<file path="config.mk">
export PLATFORM = asap7
export DESIGN_NAME = nibble_serial_accum
export DESIGN_NICKNAME = d
export VERILOG_FILES = /design/src/rtl/nibacc_pkg.sv /design/src/rtl/nib_add_co.sv /design/src/rtl/nibble_serial_accum.sv
export SDC_FILE = /design/constraint.sdc
export NUM_CORES = 1
export LEC_CHECK = 0
export BUFFER_PORTS_ARGS = -buffer_cell BUFx4_ASAP7_75t_R
export CORE_MARGIN = 1.2
export CORE_UTILIZATION = 45
export CORNER = TC
export CTS_CLUSTER_DIAMETER = 30
export DETAILED_ROUTE_END_ITERATION = 6
export GPL_TIMING_DRIVEN = 0
export PLACE_DENSITY = 0.74
export SLEW_MARGIN = 20
export SYNTH_ARGS = -nofsm -noshare
export SYNTH_HDL_FRONTEND = slang
export SYNTH_SLANG_ARGS = --single-unit
export TNS_END_PERCENT = 5
</file>
<file path="constraint.sdc">
# times in ps, capacitances in fF
create_clock -name CLK -period 1205 [get_ports CLK]
set_clock_uncertainty 15 [all_clocks]
set_input_delay 60.25 -clock CLK [delete_from_list [all_inputs] [get_ports CLK]]
set_output_delay 60.25 -clock CLK [all_outputs]
set_load 1 [all_outputs]
</file>
<file path="src/rtl/nibacc_pkg.sv">
// Shared types and helpers for the nibble-serial accumulator.
// Holds the nibble width, FSM state type and the adder carry-out term.
package nibacc_pkg;

  localparam int NIB_W = 4;

  typedef enum logic {
    IDLE = 1'b0,
    RUN  = 1'b1
  } nibacc_state_t;

  // The adder cell has no carry-out, so it is rebuilt from the top bits.
  // Without a carry into bit 3 the sum bit q3 is a3^b3. With one, it is
  // the inverse. So (a3|b3) with q3 low means a carry left the nibble.
  function automatic logic nib_co(
    input logic a3,
    input logic b3,
    input logic q3
  );
    return (a3 & b3) | ((a3 | b3) & ~q3);
  endfunction

endpackage

</file>
<file path="src/rtl/nib_add_co.sv">
// 4-bit adder slice: sum of A+B+CI (no native carry-out) plus derived co.
// Ports: i_a, i_b nibble operands; i_ci carry-in; o_q sum; o_co carry-out.
module nib_add_co
  import nibacc_pkg::*;
(
  input  logic [NIB_W-1:0] i_a,
  input  logic [NIB_W-1:0] i_b,
  input  logic             i_ci,
  output logic [NIB_W-1:0] o_q,
  output logic             o_co
);

  logic [NIB_W-1:0] w_q;

  // Adder cell: result truncated to the nibble, carry-out is discarded.
  assign w_q  = i_a + i_b + {{(NIB_W-1){1'b0}}, i_ci};
  assign o_q  = w_q;
  assign o_co = nib_co(i_a[NIB_W-1], i_b[NIB_W-1], w_q[NIB_W-1]);

endmodule

</file>
<file path="src/rtl/nibble_serial_accum.sv">
// W-bit accumulator that adds/subtracts a step one nibble per clock.
// Ports: CLK, RESET (async high), LOAD/D, START/STEP/SUB/CIN in;
//        ACC, BUSY, DONE (pulse), CO (final carry), ZERO out.
module nibble_serial_accum
  import nibacc_pkg::*;
#(
  parameter int NIBBLES = 4
) (
  input  logic                     CLK,
  input  logic                     RESET,
  input  logic                     LOAD,
  input  logic [NIB_W*NIBBLES-1:0] D,
  input  logic                     START,
  input  logic [NIB_W*NIBBLES-1:0] STEP,
  input  logic                     SUB,
  input  logic                     CIN,
  output logic [NIB_W*NIBBLES-1:0] ACC,
  output logic                     BUSY,
  output logic                     DONE,
  output logic                     CO,
  output logic                     ZERO
);

  localparam int W  = NIB_W * NIBBLES;
  localparam int IW = (NIBBLES > 1) ? $clog2(NIBBLES) : 1;
  localparam logic [IW-1:0] LAST_IDX = IW'(NIBBLES - 1);

  nibacc_state_t r_state;
  nibacc_state_t w_next;

  logic [W-1:0]     r_acc;
  logic [W-1:0]     r_step;
  logic             r_mode;
  logic             r_carry;
  logic             r_done;
  logic             r_co;
  logic [IW-1:0]    r_idx;

  logic             w_last;
  logic             w_load;
  logic             w_go;
  logic [NIB_W-1:0] w_a;
  logic [NIB_W-1:0] w_b;
  logic [NIB_W-1:0] w_q;
  logic             w_co;

  // Nibble mux: current slice of ACC and the (possibly inverted) step.
  assign w_a    = r_acc[r_idx*NIB_W +: NIB_W];
  assign w_b    = r_step[r_idx*NIB_W +: NIB_W] ^ {NIB_W{r_mode}};
  assign w_last = (r_idx == LAST_IDX);

  nib_add_co u_add (
    .i_a  (w_a),
    .i_b  (w_b),
    .i_ci (r_carry),
    .o_q  (w_q),
    .o_co (w_co)
  );

  always_ff @(posedge CLK or posedge RESET) begin
    if (RESET) begin
      r_state <= IDLE;
    end else begin
      r_state <= w_next;
    end
  end

  // LOAD wins over START; a dropped START produces no DONE.
  always_comb begin
    w_next = r_state;
    w_load = 1'b0;
    w_go   = 1'b0;
    case (r_state)
      IDLE: begin
        if (LOAD) begin
          w_load = 1'b1;
        end else if (START) begin
          w_go   = 1'b1;
          w_next = RUN;
        end
      end
      RUN: begin
        if (w_last) begin
          w_next = IDLE;
        end
      end
      default: w_next = IDLE;
    endcase
  end

  always_ff @(posedge CLK or posedge RESET) begin
    if (RESET) begin
      r_acc   <= '0;
      r_step  <= '0;
      r_mode  <= 1'b0;
      r_carry <= 1'b0;
      r_done  <= 1'b0;
      r_co    <= 1'b0;
      r_idx   <= '0;
    end else begin
      r_done <= 1'b0;
      if (w_load) begin
        r_acc <= D;
      end
      // Subtract is A + ~B + 1, so the first carry-in is forced high.
      if (w_go) begin
        r_step  <= STEP;
        r_mode  <= SUB;
        r_carry <= SUB | CIN;
        r_idx   <= '0;
      end
      if (r_state == RUN) begin
        r_acc[r_idx*NIB_W +: NIB_W] <= w_q;
        r_carry <= w_co;
        r_idx   <= w_last ? '0 : r_idx + 1'b1;
        if (w_last) begin
          r_done <= 1'b1;
          r_co   <= w_co;
        end
      end
    end
  end

  assign ACC  = r_acc;
  assign BUSY = (r_state == RUN);
  assign DONE = r_done;
  assign CO   = r_co;
  assign ZERO = (r_acc == '0);

endmodule
</file>
==> metrics.md, run 1 <==
| Metric | Value |
|---|---|
| Half-perimeter wire length after placement | `~620 um` |
| Register area | `around 15 um^2` |
| Multi-input gate area | `17.22 um^2` |
| Max transition margin | `0.6535` |
| DR vias/cell | `around 6.4` |
| R2r setup slk | `708 ps` |
| Initial Utilization | `0.4645` |
| Share of layout cells above drive strength 1 | `0.4006` |
| Dpl ws | `just over 700 ps` |
| IO Pins | `58` |
| Cts hold-fix bufs | `0` |
| Vias in the first global route | `between 2000 and 3000` |
| Cell taking the most area after synthesis | `DFFASRHQNx1` |
| CTS tree | `done` |
| IO buf count | `between 50 and 60` |
| Initial DRC count | `~110` |
| Async SR Flop Fraction | `1.000` |
| H-tree levels | `2` |
| Synthesized flop and latch total | `39` |
| Slowest cell on crit path | `DFFASRHQNx1` |
| Synthesized instance count | `258` |
| Max clock buf depth | `2` |
| First-pass GRT wire length | `1.251 mm` |
| Final hold slack | `around 4.7 ps` |
| Fin area | `roughly 46 um^2` |
| Syn. warnings | `1` |
| Grt ovf | `0` |
| CP Max Fanout | `10` |
| Area after DPL | `44.79 um^2` |
| DRT Pass-1 Iters | `6` |
| Largest net degree at the start of global routing | `26` |
| Final period util | `0.4124` |
| CTS buffer count | `5` |
| FMAX | `2.012 GHz` |
| Yosys top cell area share | `0.4211` |
| Core Footprint | `75.58 um^2` |
| Rows | `32` |
| Post-Syn Area per Cell | `0.1361 um^2` |
| Worst setup SP type | `flip-flop` |
| Die area | `~130 um^2` |
| Most common cell in the netlist | `DFFASRHQNx1` |
| Synth cell count leaders | `DFFASRHQNx1, INVx1, NAND2x1, OA21x2, OA211x2` |
| Max incr delay on CP | `64 ps` |
| Final setup fails | `0` |
| Worst path bufs/invs | `5` |
| Hold Fails Final Rpt | `0` |
| Drt total wl | `about 780 um` |
| Clock Latency Late Sink | `between 50 and 60 ps` |
| Critical path required time | `1227 ps` |
| Crit end category | `flip-flop` |
| Cell variety after synth | `28` |
| Clk sinks | `39` |
| Diodes inserted | `0` |
| Postcts setup bufs | `0` |
| Crit path cell chain | `BUFx6f > BUFx6f > BUFx2 > BUFx2 > NAND2x1 > OA211x2 > NOR2x1 > FAx1 > OR5x1 > OA21x2 > FAx1 > INVx1 > AO32x1 > AO21x1` |
| Final ANT Viol Nets | `0` |
| Synth area leaders | `DFFASRHQNx1, NAND2x1, OA211x2` |
| Status | `finished clean` |
| Die W | `around 11 um` |
| Critical setup path kind | `flip-flop to flip-flop` |
| PostCTS Resize Cnt | `0` |
| Setup TNS | `0 ps` |
| Tmin final | `a little under 500 ps` |
| Number of max-cap violations | `0` |
| Hold crit path type | `input port to async pin` |
| Clock transition at the registers of the reported paths | `38 ps` |
| Clock Tree Root | `BUFx2` |
| Mapped cell area | `about 35 um^2` |
| Slew at the pin closest to its max-slew limit | `110.9 ps` |
| DR WL/cell | `1.831 um` |
| Via count | `~2700` |
| Die Y | `around 11 um` |
| Setup WS post-layout | `roughly 700 ps` |
| Largest delay contributor family on the critical path | `buffers and inverters` |
| DRC | `0` |
| Area Growth Syn to Fin | `30.36%` |
| RSZ-0062 raised after global routing | `false` |
| Fill count | `429` |
| Arr. time, crit path | `519 ps` |
| Max Slew Vio Count | `0` |
| Sequential element share of the synthesized area | `0.4211` |
| All-Layer GR Usage | `0.07889` |
| Fin nets | `roughly 400` |
| Ys flop type | `DFFASRHQNx1` |
| GPL Wtd Cong | `0.5610` |
## cell type report
type | count | area share
multi-input combinational | 164 | 0.3762
sequential | 39 | 0.3230
timing repair buffer | 58 | 0.1341
tap | 64 | 0.04078
tie | 39 | 0.03727
inverter | 38 | 0.03664
buffer | 16 | 0.03058
clock buffer | 8 | 0.02134
## metal layers
metal | track usage | vias to the layer above | wire [um]
M7 | 0 | - | 0
M6 | 0 | 0 | 0
M5 | 0.03360 | 0 | 46
M4 | 0.02184 | 47 | 74
M3 | 0.1533 | 199 | 375
M2 | 0.1786 | 1453 | 283
M1 | - | 1034 | -
## flip-flops by register name, indices dropped and copies added, names as in the netlist
name	cells
ACC	16
CO	1
r_carry	1
r_mode	1
DONE	1
r_step	16
r_idx	2
BUSY	1
## worst paths after layout
check	startpoint	end	cells after the start
setup / recovery	r_idx[1]	ACC[7]	14
hold / removal	RESET	r_step[12]	2
setup reg to reg	r_idx[1]	ACC[7]	14
hold reg to reg	r_step[11]	r_step[11]	2
max in group asynchronous	RESET	ACC[9]	3
min in group CLK	STEP[13]	r_step[13]	2
## cell usage in the layout, fill, tap and decap left out, types with 2 or more instances in the layout
cell type / Yosys / final
OA21x2: 23 / 23
AND4x1: 3 / 3
INVx1: 38 / 37
AO21x1: 15 / 15
NOR2x1: 11 / 11
OAI21x1: 3 / 3
OA211x2: 21 / 21
OR3x1: 5 / 5
BUFx6f: 3 / 3
OR2x2: 6 / 6
BUFx4: 0 / 57
AND3x1: 9 / 9
BUFx2: 12 / 17
BUFx10: 0 / 3
AND2x2: 5 / 5
XOR2x2: 2 / 2
FAx1: 3 / 3
AO32x1: 3 / 3
NAND2x1: 33 / 33
OR4x1: 2 / 2
XNOR2x2: 5 / 5
TIEHIx1: 1 / 39
DFFASRHQNx1: 39 / 39
AO221x1: 10 / 10
## cell families after synthesis
logic type,count (synthesis),share of synthesized area
DFF,39,0.4211
xor gates and xnor gates,7,0.03198
AOI/OAI and AO/OA,76,0.2388
adders and majority gates,3,0.01744
other,1,0.001246
buffers and inverters,54,0.08721
and+or+nand+nor,78,0.2022
## metrics by stage
stage,std cells,util
after global placement,417,0.5882
after floorplan,296,-
final,426,0.6055
after detailed placement,418,0.5926
after global routing,426,0.6055
after CTS,426,0.6055
Power of run 1 is not shown: default switching activity piles up to over one toggle a cycle in this logic, so the estimate is an artifact.
==> run 2: changes to the inputs <==
--- a/config.mk
+++ b/config.mk
@@ -5,6 +5,7 @@
 export SDC_FILE = /design/constraint.sdc
 export NUM_CORES = 1
 export LEC_CHECK = 0
+export ABC_AREA = 1
 export BUFFER_PORTS_ARGS = -buffer_cell BUFx4_ASAP7_75t_R
 export CORE_MARGIN = 1.2
 export CORE_UTILIZATION = 45
@@ -12,7 +13,7 @@
 export CTS_CLUSTER_DIAMETER = 30
 export DETAILED_ROUTE_END_ITERATION = 6
 export GPL_TIMING_DRIVEN = 0
-export PLACE_DENSITY = 0.74
+export PLACE_DENSITY = 0.77
 export SLEW_MARGIN = 20
 export SYNTH_ARGS = -nofsm -noshare
 export SYNTH_HDL_FRONTEND = slang
==> constraint.sdc (replaced) <==
# times in ps, capacitances in fF
create_clock -name CLK -period 430 [get_ports CLK]
set_clock_uncertainty 15 [all_clocks]
set_input_delay 21.5 -clock CLK [delete_from_list [all_inputs] [get_ports CLK]]
set_output_delay 21.5 -clock CLK [all_outputs]
set_load 1 [all_outputs]
==> metrics.md, run 2 <==
| Metric | Value |
|---|---|
| Status | `finished with violations (was finished clean)` |
| Failing checks | `negative setup slack` |
| Clock transition at the registers of the reported paths | `38 ps (about the same)` |
| Sequential element share of the synthesized area | `0.4229 (was 0.4211)` |
| Syn. warnings | `1 (unchanged)` |
| Via count | `2980 (was 2733)` |
| Leakage Power | `about 37 nW` |
| All-Layer GR Usage | `0.08585 (was 0.07889)` |
| Combinational share of power | `0.706` |
| Tmin final | `459.4 ps (was 497.0 ps)` |
| Max Slew Vio Count | `0 (unchanged)` |
| Mapped cell area | `34.96 um^2 (was 35.11 um^2)` |
| Core Footprint | `75.58 um^2 (unchanged)` |
| Area Growth Syn to Fin | `47.83% (was 30.36%)` |
| Clock Tree Root | `BUFx2 (unchanged)` |
| FMAX | `2.177 GHz (was 2.012 GHz)` |
| Fin nets | `471 (was 402)` |
| Die Y | `11.21 um (was 11.23 um)` |
| Largest family of logic cells by synthesized area | `compound AO/OA/AOI/OAI gates (unchanged)` |
| Final hold slack | `3.301 ps (was 4.652 ps)` |
| Synth area leaders | `DFFASRHQNx1, NOR2x1, AO221x1 (was DFFASRHQNx1, NAND2x1, OA211x2)` |
| Hold crit path type | `input port to flip-flop (was input port to async pin)` |
| Vias in the first global route | `2919 (was 2629)` |
| Slew at the pin closest to its max-slew limit | `103.3 ps (was 110.9 ps)` |
| Fin area | `51.69 um^2 (was 45.77 um^2)` |
| Max transition margin | `0.6771 (was 0.6535)` |
| Clock Power Share | `0.062` |
| Worst setup SP type | `flip-flop (unchanged)` |
| CP Max Fanout | `5 (was 10)` |
| Hold Fails Final Rpt | `0 (unchanged)` |
| Compound-Gate Fraction of Synth Area | `0.2427 (was 0.2388)` |
| Share of layout cells above drive strength 1 | `0.4292 (was 0.4006)` |
| H-tree levels | `2 (unchanged)` |
| Simple-gate area share of the yosys netlist | `0.2114 (was 0.2022)` |
| Async SR Flop Fraction | `1.000 (unchanged)` |
| Synthesized flop and latch total | `39 (unchanged)` |
| CTS buffer count | `5 (unchanged)` |
| RSZ-0062 raised after global routing | `true (was false)` |
| Number of max-cap violations | `0 (unchanged)` |
| Die area | `125.8 um^2 (was 126.2 um^2)` |
| Yosys top cell area share | `0.4229 (was 0.4211)` |
| First-pass GRT wire length | `1.381 mm (was 1.251 mm)` |
| Max clock buf depth | `2 (unchanged)` |
| Half-perimeter wire length after placement | `609.6 um (was 623.1 um)` |
| DRC | `0 (unchanged)` |
| Crit end category | `flip-flop (unchanged)` |
| Most common cell after layout, fill and taps aside | `BUFx2 (was BUFx4)` |
| Post-Syn Area per Cell | `0.1387 um^2 (was 0.1361 um^2)` |
| Net Sw Power | `0.4306 mW` |
| GPL Wtd Cong | `0.5871 (was 0.5610)` |
| DR vias/cell | `6.020 (was 6.415)` |
| Drt total wl | `839 um (was 780 um)` |
| Pwr Density | `~19000 mW/mm^2` |
| Internal power | `0.5411 mW` |
| Initial Utilization | `0.4626 (was 0.4645)` |
| Diodes inserted | `0 (unchanged)` |
| Clock Latency Late Sink | `55 ps (about the same)` |
| Final period util | `1.068 (was 0.4124)` |
| Cell variety after synth | `34 (was 28)` |
| Clk sinks | `39 (unchanged)` |
| Synth cell count leaders | `DFFASRHQNx1, INVx1, NOR2x1, AO21x1, NAND2x1 (was DFFASRHQNx1, INVx1, NAND2x1, OA21x2, OA211x2)` |
| Initial DRC count | `83 (was 111)` |
| Final setup fails | `9 (was 0)` |
| Grt ovf | `0 (unchanged)` |
| CTS tree | `done (unchanged)` |
| XOR/XNOR share of the synthesized area | `0.009174 (was 0.03198)` |
| Arr. time, crit path | `497 ps (was 519 ps)` |
| IO buf count | `57 (unchanged)` |
| Reg power frac | `0.232` |
| DRT Pass-1 Iters | `4 (was 6)` |
| Final ANT Viol Nets | `0 (unchanged)` |
| Rows | `32 (unchanged)` |
| Critical path required time | `467 ps (was 1227 ps)` |
| Setup WS post-layout | `-29.40 ps (was 708.0 ps)` |
| Largest net degree at the start of global routing | `27 (was 26)` |
| Critical setup path kind | `flip-flop to flip-flop (unchanged)` |
| Adder-cell share of the synthesized area | `0.01751 (was 0.01744)` |
| DR WL/cell | `1.695 um (was 1.831 um)` |
| Area after DPL | `44.83 um^2 (was 44.79 um^2)` |
| Sw frac | `0.4431` |
| Synthesized instance count | `252 (was 258)` |
| Commonest cells after routing, fill and taps aside | `BUFx2, BUFx4, DFFASRHQNx1, TIEHIx1, INVx1 (was BUFx4, DFFASRHQNx1, TIEHIx1, INVx1, NAND2x1)` |
| Die W | `11.21 um (was 11.23 um)` |
| Ys flop type | `DFFASRHQNx1 (unchanged)` |
| Maximum vdd ir drop | `6.703 mV` |
| IO Pins | `58 (unchanged)` |
| Setup TNS | `-123.8 ps (was 0 ps)` |
| Cell taking the most area after synthesis | `DFFASRHQNx1 (unchanged)` |
==> run 2: cell types whose count changed after synthesis, moves of 6 or more <==
cell | before | now
NOR2x1 | 11 | 30
OA21x2 | 23 | 8
OA211x2 | 21 | 3
AO21x1 | 15 | 21
AOI21x1 | 1 | 13
NAND2x1 | 33 | 15
BUFx2 | 12 | 4
==> run 2: power by group through the flow <==
stage / sequential, mW / clock (mW) / combinational [mW]
6_report: 0.225 / 0.0603 / 0.686
3_3_place_gp: 0.228 / 0 / 0.598
5_1_grt: 0.229 / 0.0638 / 0.718
4_1_cts: 0.225 / 0.0605 / 0.685
2_1_floorplan: 0.225 / 0 / 0.489
3_5_place_dp: 0.229 / 0 / 0.605
==> run 2: final timing paths <==
check	from	to	slack, ps	cells after the start
max	r_idx[0]	ACC[7]	-29	16
min	CIN	r_carry	3	3
max reg2reg	r_idx[0]	ACC[7]	-29	16
min reg2reg	ACC[1]	ACC[1]	45	1
max in group asynchronous	RESET	r_step[0]	358	5
min in group asynchronous	RESET	BUSY	7	5
==> run 2: final cells by class <==
| cell class | instances | area, um^2 |
|---|---|---|
| buffer | 10 | 1.268 |
| clock buffer | 7 | 0.6124 |
| clock inverter | 1 | 0.1021 |
| fill | 393 | 23.90 |
| inverter | 46 | 2.289 |
| multi-input combinational | 156 | 16.93 |
| sequential | 39 | 14.78 |
| tap | 64 | 1.866 |
| tie | 39 | 1.706 |
| timing repair buffer | 133 | 12.13 |
==> run 2: kinds of logic after synthesis <==
| group | Yosys count |
|---|---|
| xor+xnor | 2 |
| compound gates | 74 |
| other cells | 1 |
| fa+ha+maj | 3 |
| flops | 39 |
| buf+inv | 56 |
| simple gates | 77 |
==> run 2: routing by layer <==
layer  wire length [um]  up-vias  GRT usage  share of wire
M3                  445      183     0.1928           0.53
M4                   81       28    0.02248          0.097
M5                   28        0    0.02196          0.033
M7                    0        -          0              0
M6                    0        0          0              0
M2                  283     1617     0.1763           0.34
M1                    -     1152          -              -
==> run 2: timing repair <==
action,in CTS,in global routing
gates resized for setup,5,0
pin swaps,11,4
setup endpoints to repair,12,13
hold buffers,63,0
setup buffers,12,0
endpoints found under the hold margin,46,0
==> run 2: metrics by stage <==
stage          total power, mW  cells  utilization  worst slack (ps)
2_1_floorplan           0.7136    290            -            -16.79
3_3_place_gp            0.8261    411       0.5887            -49.47
3_5_place_dp            0.8342    412       0.5932            -54.84
4_1_cts                 0.9707    495       0.6838            -31.03
5_1_grt                  1.010    495       0.6838            -43.49
6_report                0.9717    495       0.6838            -29.40
==> run 2: worst max-delay path: stages, from the launching register on <==
cell and delay (ps):
DFFASRHQNx1 67, BUFx12 31, BUFx12f 19, BUFx12f 18
INVx11 7, OA21x2 19, OA21x2 22, AOI221x1 19
FAx1 29, INVx1 21, NAND2x1 18, OAI21x1 14
AOI21x1 16, FAx1 54, INVx1 24, AO32x1 37
AO21x1 22
(Power assumes the default switching activity.)
==> run 3: changes to the inputs <==
--- a/config.mk
+++ b/config.mk
@@ -14,6 +14,7 @@
 export DETAILED_ROUTE_END_ITERATION = 6
 export GPL_TIMING_DRIVEN = 0
 export PLACE_DENSITY = 0.77
+export SKIP_CTS_REPAIR_TIMING = 1
 export SLEW_MARGIN = 20
 export SYNTH_ARGS = -nofsm -noshare
 export SYNTH_HDL_FRONTEND = slang
==> metrics.md, run 3 (same netlist as run 2, synthesis figures left out) <==
| Metric | Value |
|---|---|
| Reg power frac | `0.244 (was 0.232)` |
| Slew at the pin closest to its max-slew limit | `124.7 ps (was 103.3 ps)` |
| Number of max-cap violations | `0 (unchanged)` |
| DRT M2 WL | `268 um (was 283 um)` |
| Pwr Density | `18040 mW/mm^2 (was 18800 mW/mm^2)` |
| GPL Wtd Cong | `0.5871 (unchanged)` |
| Fin nets | `469 (was 471)` |
| Internal power | `0.5064 mW (was 0.5411 mW)` |
| Hold Fails Final Rpt | `0 (unchanged)` |
| Leakage Power | `35.94 nW (was 36.70 nW)` |
| Register area | `14.78 um^2 (unchanged)` |
| Placed Cells | `412 (unchanged)` |
| Final ANT Viol Nets | `0 (unchanged)` |
| Initial Utilization | `0.4626 (unchanged)` |
| IO buf count | `57 (unchanged)` |
| RSZ-0062 raised after global routing | `true (unchanged)` |
| Area Growth Syn to Fin | `46.16% (was 47.83%)` |
| Clock Latency Late Sink | `55 ps (about the same)` |
| Die area | `125.8 um^2 (unchanged)` |
| Dpl ws | `-54.84 ps (unchanged)` |
| FMAX | `2.133 GHz (was 2.177 GHz)` |
| Tmin final | `468.9 ps (was 459.4 ps)` |
| H-tree levels | `2 (unchanged)` |
| Grt ovf | `0 (unchanged)` |
| Most common cell after layout, fill and taps aside | `BUFx2 (unchanged)` |
| First-pass GRT wire length | `1.185 mm (was 1.381 mm)` |
| Wire length on M3 | `441 um (was 445 um)` |
| Arr. time, crit path | `506 ps (was 497 ps)` |
| All-Layer GR Usage | `0.07387 (was 0.08585)` |
| Setup WS post-layout | `-38.92 ps (was -29.40 ps)` |
| Die W | `11.21 um (unchanged)` |
| Worst setup SP type | `flip-flop (unchanged)` |
| Clk sinks | `39 (unchanged)` |
| Largest net degree at the start of global routing | `27 (unchanged)` |
| Critical path required time | `467 ps (about the same)` |
| Final std cells w/o fill | `493 (was 495)` |
| Commonest cells after routing, fill and taps aside | `BUFx2, BUFx4, DFFASRHQNx1, TIEHIx1, INVx1 (unchanged)` |
| Fill count | `413 (was 393)` |
| DR WL/cell | `1.659 um (was 1.695 um)` |
| Multi-input gate area | `16.81 um^2 (was 16.93 um^2)` |
| Crit end category | `flip-flop (unchanged)` |
| CTS tree | `done (unchanged)` |
| Core Footprint | `75.58 um^2 (unchanged)` |
| CTS buffer count | `5 (unchanged)` |
| Max clock buf depth | `2 (unchanged)` |
| DRT Pass-1 Iters | `4 (unchanged)` |
| Max Slew Vio Count | `0 (unchanged)` |
| Vias in the first global route | `2503 (was 2919)` |
| Die Y | `11.21 um (unchanged)` |
| Half-perimeter wire length after placement | `609.6 um (unchanged)` |
| Clock Power Share | `0.065 (was 0.062)` |
| Drt total wl | `818 um (was 839 um)` |
| Share of layout cells above drive strength 1 | `0.4219 (was 0.4292)` |
| Hold crit path type | `input port to flip-flop (unchanged)` |
| Initial DRC count | `96 (was 83)` |
| Critical setup path kind | `flip-flop to flip-flop (unchanged)` |
| DRC | `0 (unchanged)` |
| Final setup fails | `8 (was 9)` |
| Final period util | `1.091 (was 1.068)` |
| M4 WL | `86 um (was 81 um)` |
| Clock transition at the registers of the reported paths | `37 ps (was 38 ps)` |
| IO Pins | `58 (unchanged)` |
| CP Max Fanout | `6 (was 5)` |
| Failing checks | `negative setup slack (unchanged)` |
| Via count | `2917 (was 2980)` |
| Sw frac | `0.4506 (was 0.4431)` |
| Diodes inserted | `0 (unchanged)` |
| Net Sw Power | `0.4154 mW (was 0.4306 mW)` |
| Status | `finished with violations (unchanged)` |
| Combinational share of power | `0.691 (was 0.706)` |
| Max transition margin | `0.6103 (was 0.6771)` |
| DR vias/cell | `5.917 (was 6.020)` |
| Maximum vdd ir drop | `5.740 mV (was 6.703 mV)` |
| Rows | `32 (unchanged)` |
| Clock Tree Root | `BUFx2 (unchanged)` |
run 3: power by group through the flow:
stage | sequential (mW) | clock (mW) | combinational [mW]
finish | 0.225 | 0.0603 | 0.637
global route | 0.228 | 0.0638 | 0.668
CTS | 0.225 | 0.0605 | 0.606
detailed placement | 0.229 | 0 | 0.605
global placement | 0.228 | 0 | 0.598
floorplan | 0.225 | 0 | 0.489
run 3: cell type report:
type,count,area share
buffer,10,0.02482
clock buffer,7,0.01198
clock inverter,1,0.001997
inverter,46,0.04479
multi-input combinational,156,0.3290
sequential,39,0.2893
tap,64,0.03652
tie,39,0.03338
timing repair buffer,131,0.2282
run 3: final timing paths:
check | from | end | slack [ps] | cells after the start
worst max-delay path | r_idx[0] | ACC[7] | -39 | 15
worst min-delay path | CIN | r_carry | 3 | 3
worst max register to register | r_idx[0] | ACC[7] | -39 | 15
worst min register to register | ACC[1] | ACC[1] | 48 | 1
max in group asynchronous | RESET | r_step[0] | 358 | 5
min in group asynchronous | RESET | BUSY | 7 | 5
run 3: metal layers:
layer  part of all wire  global-route usage
M2                 0.33              0.1598
M3                 0.54              0.1546
M4                 0.11             0.02633
M5                0.028             0.01796
M6                    0                   0
M7                    0                   0
run 3: worst max-delay path, cell delays in order, from the launching register on:
cell and delay (ps):
DFFASRHQNx1 65, BUFx12 28, BUFx12f 17, NAND2x1 8, OA211x2 35, AO221x1 33
XOR2x2 30, FAx1 21, INVx1 25, NAND2x1 21, OAI21x1 14, AOI21x1 18
FAx1 54, INVx1 24, AO32x1 36, AO21x1 22
run 3: per-stage QoR:
step           hold WS (ps)  TNS, ps  total power [mW]    util  area (um^2)
2_1_floorplan         13.43   -39.88            0.7136       -        36.81
3_3_place_gp          38.63   -319.9            0.8261  0.5887        44.50
3_5_place_dp          29.61   -364.8            0.8342  0.5932        44.83
4_1_cts              -35.93   -411.1            0.8919  0.6026        45.55
5_1_grt               1.069   -317.9            0.9601  0.6761        51.10
6_report              3.200   -200.2            0.9218  0.6761        51.10
